`src/rtl/alu_op_sequencer.sv`:
```
// Control sequencer for one register-register ALU instruction: fetch (T0-T2), then execute (T3-T5, plus T6 for HI/LO ops).
// Strobes are Moore-decoded from the state register and ir_in. MDRin also follows mem_ready while in T1W.
module alu_op_sequencer #(
  parameter int unsigned                    DATA_WIDTH   = 32,
  parameter int unsigned                    NUM_REGS     = 16,
  parameter int unsigned                    OPCODE_WIDTH = 5,
  parameter logic [2**OPCODE_WIDTH-1:0]     LEGAL_MASK   = 32'h0000_FFFF,
  parameter logic [OPCODE_WIDTH-1:0]        MUL_OPCODE   = 5'd15,
  parameter logic [OPCODE_WIDTH-1:0]        DIV_OPCODE   = 5'd16
) (
  input  logic                    Clock,
  input  logic                    Clear,
  input  logic                    start,
  input  logic                    mem_ready,
  input  logic [DATA_WIDTH-1:0]   ir_in,
  output logic                    PCout,
  output logic                    MARin,
  output logic                    IncPC,
  output logic                    PCin,
  output logic                    Read,
  output logic                    MDRin,
  output logic                    MDRout,
  output logic                    IRin,
  output logic                    Yin,
  output logic                    ZLowIn,
  output logic                    ZHighIn,
  output logic                    Zlowout,
  output logic                    ZHighout,
  output logic                    LOin,
  output logic                    HIin,
  output logic [NUM_REGS-1:0]     Rin,
  output logic [NUM_REGS-1:0]     Rout,
  output logic [OPCODE_WIDTH-1:0] alu_op,
  output logic                    busy,
  output logic                    done,
  output logic                    illegal
);

  localparam int unsigned RF = 4;
  localparam int unsigned FTOP = DATA_WIDTH - OPCODE_WIDTH - 1;

  typedef enum logic [3:0] {IDLE, T0, T1, T1W, T2, T3, T4, T5, T6, FIN} state_t;

  state_t state, next;

  logic [OPCODE_WIDTH-1:0] op;
  logic [RF-1:0]           ra, rb, rc;
  logic                    regs_ok, op_ok, hilo;
  logic                    unused_ir_bits;

  assign op = ir_in[DATA_WIDTH-1 -: OPCODE_WIDTH];
  assign ra = ir_in[FTOP -: RF];
  assign rb = ir_in[FTOP-RF -: RF];
  assign rc = ir_in[FTOP-2*RF -: RF];
  assign unused_ir_bits = ^ir_in[FTOP-3*RF:0];

  // Fields are 4 bits wide, so smaller register files must reject out-of-range indices.
  assign regs_ok = ({1'b0, ra} < 5'(NUM_REGS)) && ({1'b0, rb} < 5'(NUM_REGS)) &&
                   ({1'b0, rc} < 5'(NUM_REGS));
  assign op_ok   = LEGAL_MASK[op] && regs_ok;
  assign hilo    = (op == MUL_OPCODE) || (op == DIV_OPCODE);

  function automatic logic [NUM_REGS-1:0] onehot(input logic [RF-1:0] r);
    onehot = NUM_REGS'(1) << r;
  endfunction

  always_ff @(posedge Clock) begin
    if (Clear) state <= IDLE;
    else       state <= next;
  end

  always_comb begin
    next     = state;
    PCout    = 1'b0;
    MARin    = 1'b0;
    IncPC    = 1'b0;
    PCin     = 1'b0;
    Read     = 1'b0;
    MDRin    = 1'b0;
    MDRout   = 1'b0;
    IRin     = 1'b0;
    Yin      = 1'b0;
    ZLowIn   = 1'b0;
    ZHighIn  = 1'b0;
    Zlowout  = 1'b0;
    ZHighout = 1'b0;
    LOin     = 1'b0;
    HIin     = 1'b0;
    Rin      = '0;
    Rout     = '0;
    alu_op   = '0;
    busy     = (state != IDLE);
    done     = 1'b0;
    illegal  = 1'b0;
    case (state)
      IDLE: if (start) next = T0;
      T0: begin
        PCout  = 1'b1;
        MARin  = 1'b1;
        IncPC  = 1'b1;
        ZLowIn = 1'b1;
        next   = T1;
      end
      T1: begin
        Zlowout = 1'b1;
        PCin    = 1'b1;
        Read    = 1'b1;
        next    = T1W;
      end
      T1W: begin
        Read  = 1'b1;
        MDRin = mem_ready;
        if (mem_ready) next = T2;
      end
      T2: begin
        MDRout = 1'b1;
        IRin   = 1'b1;
        next   = T3;
      end
      // A rejected instruction skips execution entirely; FIN reports it.
      T3: begin
        if (op_ok) begin
          Rout = onehot(rb);
          Yin  = 1'b1;
          next = T4;
        end else begin
          next = FIN;
        end
      end
      T4: begin
        Rout    = onehot(rc);
        alu_op  = op;
        ZLowIn  = 1'b1;
        ZHighIn = hilo;
        next    = T5;
      end
      T5: begin
        Zlowout = 1'b1;
        if (hilo) begin
          LOin = 1'b1;
          next = T6;
        end else begin
          Rin  = onehot(ra);
          next = FIN;
        end
      end
      T6: begin
        ZHighout = 1'b1;
        HIin     = 1'b1;
        next     = FIN;
      end
      FIN: begin
        done    = 1'b1;
        illegal = !op_ok;
        next    = IDLE;
      end
      default: next = IDLE;
    endcase
  end

endmodule

```
`config.mk`:
```
export PLATFORM = asap7
export DESIGN_NAME = alu_op_sequencer
export DESIGN_NICKNAME = d
export VERILOG_FILES = /design/src/rtl/alu_op_sequencer.sv
export SDC_FILE = /design/constraint.sdc
export NUM_CORES = 1
export LEC_CHECK = 0
export ABC_AREA = 1
export BUFFER_PORTS_ARGS = -buffer_cell BUFx2_ASAP7_75t_R
export CAP_MARGIN = 15
export CORE_UTILIZATION = 40
export CORNER = WC
export CTS_CLUSTER_SIZE = 8
export DETAILED_ROUTE_END_ITERATION = 7
export HOLD_SLACK_MARGIN = 3.0
export PLACE_DENSITY = 0.8
export SYNTH_ARGS = -nofsm -noshare
export SYNTH_HDL_FRONTEND = slang
export SYNTH_SLANG_ARGS = --single-unit
```
`constraint.sdc`:
```
# times in ps, capacitances in fF
create_clock -name Clock -period 330 [get_ports Clock]
set_input_delay 16.5 -clock Clock [delete_from_list [all_inputs] [get_ports Clock]]
set_output_delay 16.5 -clock Clock [all_outputs]
set_load 2 [all_outputs]
```
==> results.cfg, run 1 <==
[status]
status = finished, violations left
violations = negative setup slack

[sta]
fin_ws_ps = -53.74
worst-slew-pin-transition_ps = 158.4
period_share_pct = 116.3
finalHoldViolations = 0
maxSlewViolCount = 0
max_slew_margin_pct = 50.51
rsz0062_at_grt = true
finalClockSkew_ps = 3.069
setup_viol_count_final = 48
holdWs_ps = 14.82
min_period_ps = 383.7
fmax_ghz = 2.606

[floorplanning]
initial_core_util_pct = 41.83
die_area_um2 = 71.57
rows = 23
die_y_um = 8.460
core-area_um2 = 39.91
die_width_um = 8.460
io_pins = 91

[cts]
clockRootBuffer = BUFx2
cts_buffers = 3
path_clk_slew_ps = 17
h-tree-depth = 1
cts.sink_count = 4
cts_tree = done
cts_buffer_depth = 2
clock_latency_ps = 51

[setup_path]
start_kind = flop
critPathKind = reg2out
end_kind = primary output
required_ps = 314
worstPathArrival_ps = 367
cp_max_fo = 8

[synth]
synthAdderAreaFrac_pct = 0
synth.area.top_cells = NOR3x1 (16%), OAI22x1 (14%), OR3x1 (13%)
synth_seq_area_share_pct = 6.987
synth_top_area_share_pct = 16.33
ys_ff_latch = 4
syn_inst = 154
syn_nets = 190
synth_comb_area_leader = simple AND/OR/NAND/NOR gates
synth_xor_area_share_pct = 0
synth-compound-area-share_pct = 20.79
yosysUniqueCellTypes = 24
syn_avg_cell_area_um2 = 0.1084
yosysTopAreaCell = NOR3x1
yosys.area_share.simple_pct = 60.00
ys_warn_count = 1
synth.cell_area_um2 = 16.69

[grt]
grt_pass1_vias = 1756
overflow = 0
grt_pass1_wl_um = 707
grt_util_all_layers_pct = 7.822
grt_max_degree = 9

[placed_design]
numPortBuffers = 75
dp_hpwl_um = 382.3
gp_congestion = 0.5308

[drt]
wl_per_cell_um = 1.553
vias = 1739
drc_errors = 0
wl_um = 458
drtPass1Iterations = 2
ant_nets = 0
viasPerCell = 5.895
drtIter0Drc = 5

[finish]
top_register = state
area_growth_pct = 56.33
drive_gt1_share_pct = 51.00
nNetsFinal = 287
largest_reg_flops = 4
diodes = 0
reg.largest.list = state: 4 flops

[power]
combPwrFrac_pct = 66.6
power_density_nw_per_um2 = 3080
finalPower_uw = 80.38
internal_power_uw = 42.98
vdd_ir_drop_max_uv = 1263
pwr-share-seq_pct = 18.8
netSwitchingPower_uw = 36.97
p_leak_nw = 430.1
p_sw_share_pct = 46.00
p_clk_share_pct = 14.6

[worst_hold_path]
hp-class = in2reg

[job]
cap_violations = 0
-- power groups by stage --
stage / Sequential, mW / Clock, mW / Combinational, mW
2_1_floorplan: 0.0162 / 0 / 0.0332
3_3_place_gp: 0.0154 / 0 / 0.0496
3_5_place_dp: 0.0154 / 0 / 0.0500
4_1_cts: 0.0151 / 0.0119 / 0.0529
5_1_grt: 0.0152 / 0.0126 / 0.0563
6_report: 0.0151 / 0.0117 / 0.0536
-- cells by family (layout without fill, tap and decap cells) --
kind of cell | count (synthesis) | in the layout
buf+inv | 33 | 128
compound gates | 26 | 26
flops | 4 | 4
simple gates | 91 | 91
-- synthesized netlist by cell type --
library cell  instances
OR3x1                24
INVx1                22
NOR2x1               17
NOR3x1               17
OAI22x1              16
NAND2x1              11
AND2x2                6
AOI21x1               6
BUFx2                 6
NAND2x2               5
AND3x1                4
DFFHQNx1              4
OAI21x1               3
NAND3x1               2
NOR2x2                2
AND2x4                1
AO21x1                1
BUFx12f               1
BUFx3                 1
BUFx6f                1
INVx2                 1
INVx4                 1
NAND3x2               1
OR2x2                 1
-- worst max-delay path, cell delays in order, from the launching register on --
cell      delay (ps)
DFFHQNx1          93
INVx4             20
NOR2x2            31
NAND2x2           30
NOR2x2            28
NAND2x2           49
OAI22x1           28
BUFx3             36
-- layout by cell type (no fill, tap or decap) --
master / count
NOR2x1: 15
AND2x2: 6
BUFx3: 40
NOR2x2: 4
BUFx2: 56
OAI22x1: 16
INVx1: 21
NAND3x1: 2
INVx5: 1
OAI21x1: 3
BUFx6f: 8
INVx2: 1
OR2x2: 1
NAND2x2: 6
DFFHQNx1: 4
AO21x1: 1
INVx4: 1
AOI21x1: 6
AND3x1: 3
NAND3x2: 1
AND3x2: 1
OR3x1: 24
NOR3x1: 17
NAND2x1: 10
AND2x4: 1
-- routing by layer --
layer	vias up	routed length (um)	part of all wire, %	GRT usage, %
M6	0	0	0	0
M2	869	140	31	14.30
M4	45	53	12	3.001
M5	0	32	7.0	3.529
M3	117	233	51	17.14
M7	-	0	0	0
M1	708	-	-	-
-- final cells by class --
type	count	area [um^2]
clock buffers	3	0.2187
fillers	210	13.81
inverters	24	1.166
multi-input cells	117	13.68
flip-flops and latches	4	1.166
well taps	46	1.341
repair buffers	101	8.529
-- repair_timing --
| action | 4_1_cts | 5_1_grt |
|---|---|---|
| endpoints found under the hold margin | 3 | 0 |
| hold buffers | 1 | 0 |
| gates resized for setup | 42 | 20 |
| pin swaps | 13 | 8 |
| setup buffers | 5 | 4 |
| setup endpoints to repair | 48 | 56 |
-- per-stage QoR --
step | instances | setup slack (ps) | TNS [ps] | instance area (um^2) | utilization, %
2_1_floorplan | 154 | -13.40 | -279.8 | 16.69 | -
3_3_place_gp | 284 | -4.226 | -49.87 | 24.10 | 60.39
3_5_place_dp | 284 | -8.670 | -118.4 | 24.10 | 60.39
4_1_cts | 293 | -55.93 | -1944 | 25.46 | 63.79
5_1_grt | 295 | -70.51 | -2613 | 26.10 | 65.40
6_report | 295 | -53.74 | -1893 | 26.10 | 65.40
-- final timing paths --
check | start | to | slack, ps | depth (start not counted)
min | Clear | state[1]$_SDFFE_PP0P_ | 15 | 3
max | state[3]$_SDFFE_PP0P_ | Rout[15] | -54 | 7
max reg2reg | state[3]$_SDFFE_PP0P_ | state[2]$_SDFFE_PP0P_ | 0.3 | 9
min reg2reg | state[2]$_SDFFE_PP0P_ | state[0]$_SDFFE_PP0P_ | 164 | 5
Note: power is estimated with default switching activity, not from simulation.
==> inputs of run 2 (changes only) <==
--- a/config.mk
+++ b/config.mk
@@ -8,12 +8,12 @@
 export ABC_AREA = 1
 export BUFFER_PORTS_ARGS = -buffer_cell BUFx2_ASAP7_75t_R
 export CAP_MARGIN = 15
-export CORE_UTILIZATION = 40
+export CORE_UTILIZATION = 47
 export CORNER = WC
 export CTS_CLUSTER_SIZE = 8
 export DETAILED_ROUTE_END_ITERATION = 7
 export HOLD_SLACK_MARGIN = 3.0
-export PLACE_DENSITY = 0.8
+export PLACE_DENSITY = 0.88
 export SYNTH_ARGS = -nofsm -noshare
 export SYNTH_HDL_FRONTEND = slang
 export SYNTH_SLANG_ARGS = --single-unit
==> constraint.sdc (replaced) <==
# times in ps, capacitances in fF
create_clock -name Clock -period 480 [get_ports Clock]
set_input_delay 24 -clock Clock [delete_from_list [all_inputs] [get_ports Clock]]
set_output_delay 24 -clock Clock [all_outputs]
set_load 2 [all_outputs]
==> run 2 against run 1 <==
The run now ends clean. Clock power decreased by 33%. First-iteration DRC count is 40% higher. Via count is 7.9% lower. Global-route usage up 0.46 points. Critical path type unchanged.
==> results.cfg, run 2 (same netlist as run 1, synthesis figures left out) <==
[status]
status = finished clean

[sta]
min_period_ps = 456.3
maxSlewViolCount = 0
fin_ws_ps = 23.71
finalClockSkew_ps = 2.883
max_slew_margin_pct = 50.55
rsz0062_at_grt = false
timing.setup.tns_ps = 0
period_share_pct = 95.06
fmax_ghz = 2.192
worst-slew-pin-transition_ps = 158.2
setup_viol_count_final = 0
finalHoldViolations = 0

[cts]
clock_latency_ps = 50
postCtsSetupBuffers = 0
clockRootBuffer = BUFx2
h-tree-depth = 1
cts_tree = done
path_clk_slew_ps = 16
cts_buffer_depth = 2
post_cts_resize_count = 0
cts_buffers = 3
cts.sink_count = 4

[floorplanning]
die_width_um = 7.959
initial_core_util_pct = 50.02
io_pins = 91
die_y_um = 7.959
rows = 21
core-area_um2 = 33.37
die_area_um2 = 63.35

[finish]
diodes = 0
drive_gt1_share_pct = 44.30
top_register = state
largest_reg_flops = 4
final_common_cell = BUFx2
fin_util_pct = 69.24
reg.largest.list = state: 4 flops
final_cell_mix = BUFx2 (82), OR3x1 (24), INVx1 (22), NOR2x1 (17), NOR3x1 (17)
nNetsFinal = 266
area_growth_pct = 38.43

[power]
finalPower_uw = 50.67
p_leak_nw = 317.3
vdd_ir_drop_max_uv = 1695
power_density_nw_per_um2 = 2193

[setup_path]
end_kind = primary output
reg2reg_setup_slack_ps = 136
cp_max_fo = 9
crit-reg2reg-launch = state[3]$_SDFFE_PP0P_
cp_top_family = simple AND/OR/NAND/NOR gates
r2r-end = state[0]$_SDFFE_PP0P_
cpPeakStageDelay_ps = 103
crit_buf_inv = 3
critPathSlowestCell = DFFHQNx1
required_ps = 456
critPathKind = reg2out
worstPathArrival_ps = 432
worstPathCellList = INVx4 > NOR2x2 > AND2x4 > NAND3x2 > BUFx6f > NOR3x1 > BUFx2
worstRegToRegCells = 6
start_kind = flop

[grt]
overflow = 0
grt_pass1_vias = 1627
grt_max_degree = 10
grt_util_all_layers_pct = 8.282
grt_pass1_wl_um = 674

[drt]
ant_nets = 0
viasPerCell = 5.933
dr_wl_m4_um = 66
drtIter0Drc = 7
drtPass1Iterations = 2
wl_m3_um = 185
drc_errors = 0
vias = 1602
wl_per_cell_um = 1.530
wl_m2_um = 133
wl_um = 413

[placed_design]
dp_hpwl_um = 360.1
gp_congestion = 0.5592
numPortBuffers = 75
dp_slack_ps = 78.89

[worst_hold_path]
min_to = state[3]$_SDFFE_PP0P_
hp-class = in2reg
min_from = Clear
whs_path_depth = 3

[job]
cap_violations = 0
-- run 2: layout make-up --
type | instances | area, um^2
flip-flops and latches | 4 | 1.166
fillers | 195 | 10.26
repair buffers | 80 | 5.905
well taps | 42 | 1.225
clock buffers | 3 | 0.2187
inverters | 24 | 1.108
multi-input cells | 117 | 13.49
-- run 2: routing by layer --
metal  global-route usage, %  vias to the layer above  part of all wire [%]
M2                     15.02                      788                    32
M6                         0                        0                     0
M7                         0                        -                     0
M5                     2.975                        0                   6.8
M4                     5.806                       33                    16
M1                         -                      666                     -
M3                     16.81                      115                    45
-- run 2: worst reg2reg max path, stage delays in order, from the launching register on --
cell and delay, ps:
DFFHQNx1 103, INVx4 25, NOR2x2 35, AND2x4 44, NAND3x2 52, BUFx6f 55
AOI21x1 21
-- run 2: metrics by stage --
stage                     instance area [um^2]  std cells  hold slack [ps]
after floorplan                          16.69        154            15.32
after global placement                   22.82        266            52.81
after detailed placement                 22.82        266            53.68
after CTS                                23.11        270            21.21
after global routing                     23.11        270            23.35
final                                    23.11        270            21.35
-- run 2: where the power goes --
part	internal (mW)	total (mW)	switching (mW)
clock	0.00489	0.00788	0.00299
sequential	0.00936	0.0104	0.00103
combinational	0.0122	0.0324	0.0199
-- run 2: how the worst max path moves through the flow --
| stage | to | slack [ps] | cells past startpoint | startpoint |
|---|---|---|---|---|
| after global placement | Rin[12] | 83 | 7 | state[3]$_SDFFE_PP0P_ |
| after detailed placement | Rin[14] | 79 | 7 | state[3]$_SDFFE_PP0P_ |
| after CTS | Rin[14] | 22 | 7 | state[3]$_SDFFE_PP0P_ |
| after global routing | Rin[12] | 7 | 7 | state[3]$_SDFFE_PP0P_ |
| final | Rin[8] | 24 | 7 | state[3]$_SDFFE_PP0P_ |
| after floorplan | Rin[10] | 123 | 5 | state[2]$_SDFFE_PP0P_ |
-- run 2: timing repair --
item / in CTS / in global routing
hold buffers: 1 / 0
hold endpoints to repair: 2 / 0
setup endpoints to repair: 0 / 0
==> inputs of run 3 (changes only) <==
--- a/config.mk
+++ b/config.mk
@@ -5,15 +5,14 @@
 export SDC_FILE = /design/constraint.sdc
 export NUM_CORES = 1
 export LEC_CHECK = 0
-export ABC_AREA = 1
 export BUFFER_PORTS_ARGS = -buffer_cell BUFx2_ASAP7_75t_R
 export CAP_MARGIN = 15
-export CORE_UTILIZATION = 47
+export CORE_UTILIZATION = 46
 export CORNER = WC
 export CTS_CLUSTER_SIZE = 8
 export DETAILED_ROUTE_END_ITERATION = 7
 export HOLD_SLACK_MARGIN = 3.0
-export PLACE_DENSITY = 0.88
+export PLACE_DENSITY = 0.87
 export SYNTH_ARGS = -nofsm -noshare
 export SYNTH_HDL_FRONTEND = slang
 export SYNTH_SLANG_ARGS = --single-unit
==> run 3 against run 2 <==
Clock skew is 0.96 ps lower. Count of clock-buffer cells in the layout stayed put. Power is 8.2% lower. Global-route usage is 0.46 points lower. First-iteration DRC count grew to 4.4 times the previous value. Register-to-register slack worse by 7 ps. Utilization is 8.1 points lower. Clock power is 3.6% lower. Die area is 2.9% lower. Flip-flop and latch count stayed put. Final cell count is 10% lower. Area after synthesis is 5.9% lower. Largest cell class unchanged.
==> results.cfg, run 3 <==
[drt]
drc_errors = 0
wl_um = 401
wl_m2_um = 136
ant_nets = 0
vias = 1626
dr_wl_m4_um = 68
wl_per_cell_um = 1.650
drtIter0Drc = 31
wl_m3_um = 172
viasPerCell = 6.691
drtPass1Iterations = 4

[finish]
area_growth_pct = 27.48
nNetsFinal = 239
fin_util_pct = 61.10
final_cell_mix = BUFx2 (82), AND2x2 (16), AO32x1 (16), INVx1 (15), AND3x1 (14)
drive_gt1_share_pct = 64.68
diodes = 0
final_common_cell = BUFx2
largest_reg_flops = 4
top_register = state
reg.largest.list = state: 4 flops

[grt]
grt_pass1_wl_um = 626
grt_util_all_layers_pct = 7.817
grt_max_degree = 18
overflow = 0
grt_pass1_vias = 1499

[power]
finalPower_uw = 46.54
power_density_nw_per_um2 = 2325
vdd_ir_drop_max_uv = 1351
p_leak_nw = 320.3

[sta]
fmax_ghz = 2.200
maxSlewViolCount = 0
worst-slew-pin-transition_ps = 102.3
period_share_pct = 94.71
timing.setup.tns_ps = 0
finalHoldViolations = 0
finalClockSkew_ps = 1.923
max_slew_margin_pct = 68.04
min_period_ps = 454.6
setup_viol_count_final = 0
rsz0062_at_grt = false
holdWs_ps = 13.49

[cts]
cts.sink_count = 4
clockRootBuffer = BUFx2
postCtsSetupBuffers = 0
cts_buffer_depth = 2
cts_buffers = 3
h-tree-depth = 1
path_clk_slew_ps = 14
cts_tree = done
clock_latency_ps = 49

[synth]
yosysUniqueCellTypes = 28
ys.flop_type = DFFHQNx1
synth_top_area_share_pct = 11.88
synth.top_cells.by_count = BUFx3 (18), AND2x2 (16), AO32x1 (16)
syn_nets = 186
synth.area.top_cells = AO32x1 (12%), BUFx3 (10%), AND2x2 (8.9%)
synth_seq_area_share_pct = 7.428
async_flop_share_pct = 0
yosysTopAreaCell = AO32x1
syn_inst = 150
ys_warn_count = 1
syn_avg_cell_area_um2 = 0.1047
ys_ff_latch = 4
synth_most_common_cell = BUFx3
synth.cell_area_um2 = 15.70

[setup_path]
path_common_cell = AND3x1
crit_buf_inv = 1
cp_max_fo = 11
start_kind = flop
end_kind = primary output
cp_top_family = simple AND/OR/NAND/NOR gates
required_ps = 456
critPathSlowestCell = DFFHQNx2
worstPathCellList = NOR2x1 > AND3x1 > AND3x1 > AO32x1 > BUFx2
crit-reg2reg-launch = state[2]$_SDFFE_PP0P_
worstPathArrival_ps = 431
cpPeakStageDelay_ps = 127
critPathKind = reg2out
crit_start = state[2]$_SDFFE_PP0P_

[worst_hold_path]
hp-class = in2reg
min_from = Clear

[floorplanning]
die_width_um = 7.842
io_pins = 91
die_y_um = 7.842
die_area_um2 = 61.50
core-area_um2 = 32.76
initial_core_util_pct = 47.93
rows = 21

[status]
status = finished clean

[placed_design]
numPortBuffers = 75
gp_congestion = 0.5385
dp_hpwl_um = 334.7

[job]
cap_violations = 0
run 3: path summary, 6_finish.rpt:
path / end / slack, ps / cells past startpoint
worst max-delay path: Rout[11] / 25 / 5
worst min-delay path: state[3]$_SDFFE_PP0P_ / 13 / 3
worst max register to register: state[0]$_SDFFE_PP0P_ / 128 / 3
worst min register to register: state[3]$_SDFFE_PP0P_ / 157 / 3
run 3: power by group:
group	switching [mW]	total (mW)	internal (mW)
clock	0.00272	0.00760	0.00488
combinational	0.0150	0.0283	0.0130
sequential	0.00133	0.0106	0.00930
total	0.0190	0.0465	0.0272
run 3: worst register-to-register path, stage by stage, from the launching register on:
cell and delay (ps):
DFFHQNx2 127, OR4x1 85, NOR3x2 56, OA31x2 64
run 3: through the flow:
stage / area, um^2 / setup slack [ps] / cells
CTS: 20.00 / 17.45 / 243
detailed placement: 19.79 / 72.37 / 240
floorplan: 15.70 / 123.9 / 150
finish: 20.02 / 25.41 / 243
global placement: 19.79 / 75.91 / 240
global route: 20.02 / 6.289 / 243
run 3: repair_timing:
action                                  in CTS  in global routing
endpoints found under the setup margin       0                  1
resized for setup                            0                  1
hold buffers                                 0                  0
run 3: logic make-up (layout without fill, tap and decap cells):
logic type      count (synthesis)  after routing  share of synthesized area, %
compound gates                 28             28                         20.52
buf+inv                        48             99                         23.86
flops                           4              4                         7.428
simple gates                   70             70                         48.19
run 3: per-layer routing:
| metal | GRT usage, % | up-vias | part of all wire (%) |
|---|---|---|---|
| M6 | 0 | 0 | 0 |
| M4 | 4.722 | 31 | 17 |
| M2 | 16.66 | 785 | 34 |
| M3 | 14.04 | 166 | 43 |
| M1 | - | 644 | - |
| M5 | 3.386 | 0 | 6.2 |
| M7 | 0 | - | 0 |
run 3: layout make-up:
cell class | instances | area (um^2)
timing repair buffer | 79 | 5.759
fill | 187 | 12.74
sequential | 4 | 1.181
tap | 42 | 1.225
inverter | 17 | 0.8456
multi-input combinational | 98 | 10.79
clock buffer | 3 | 0.2187
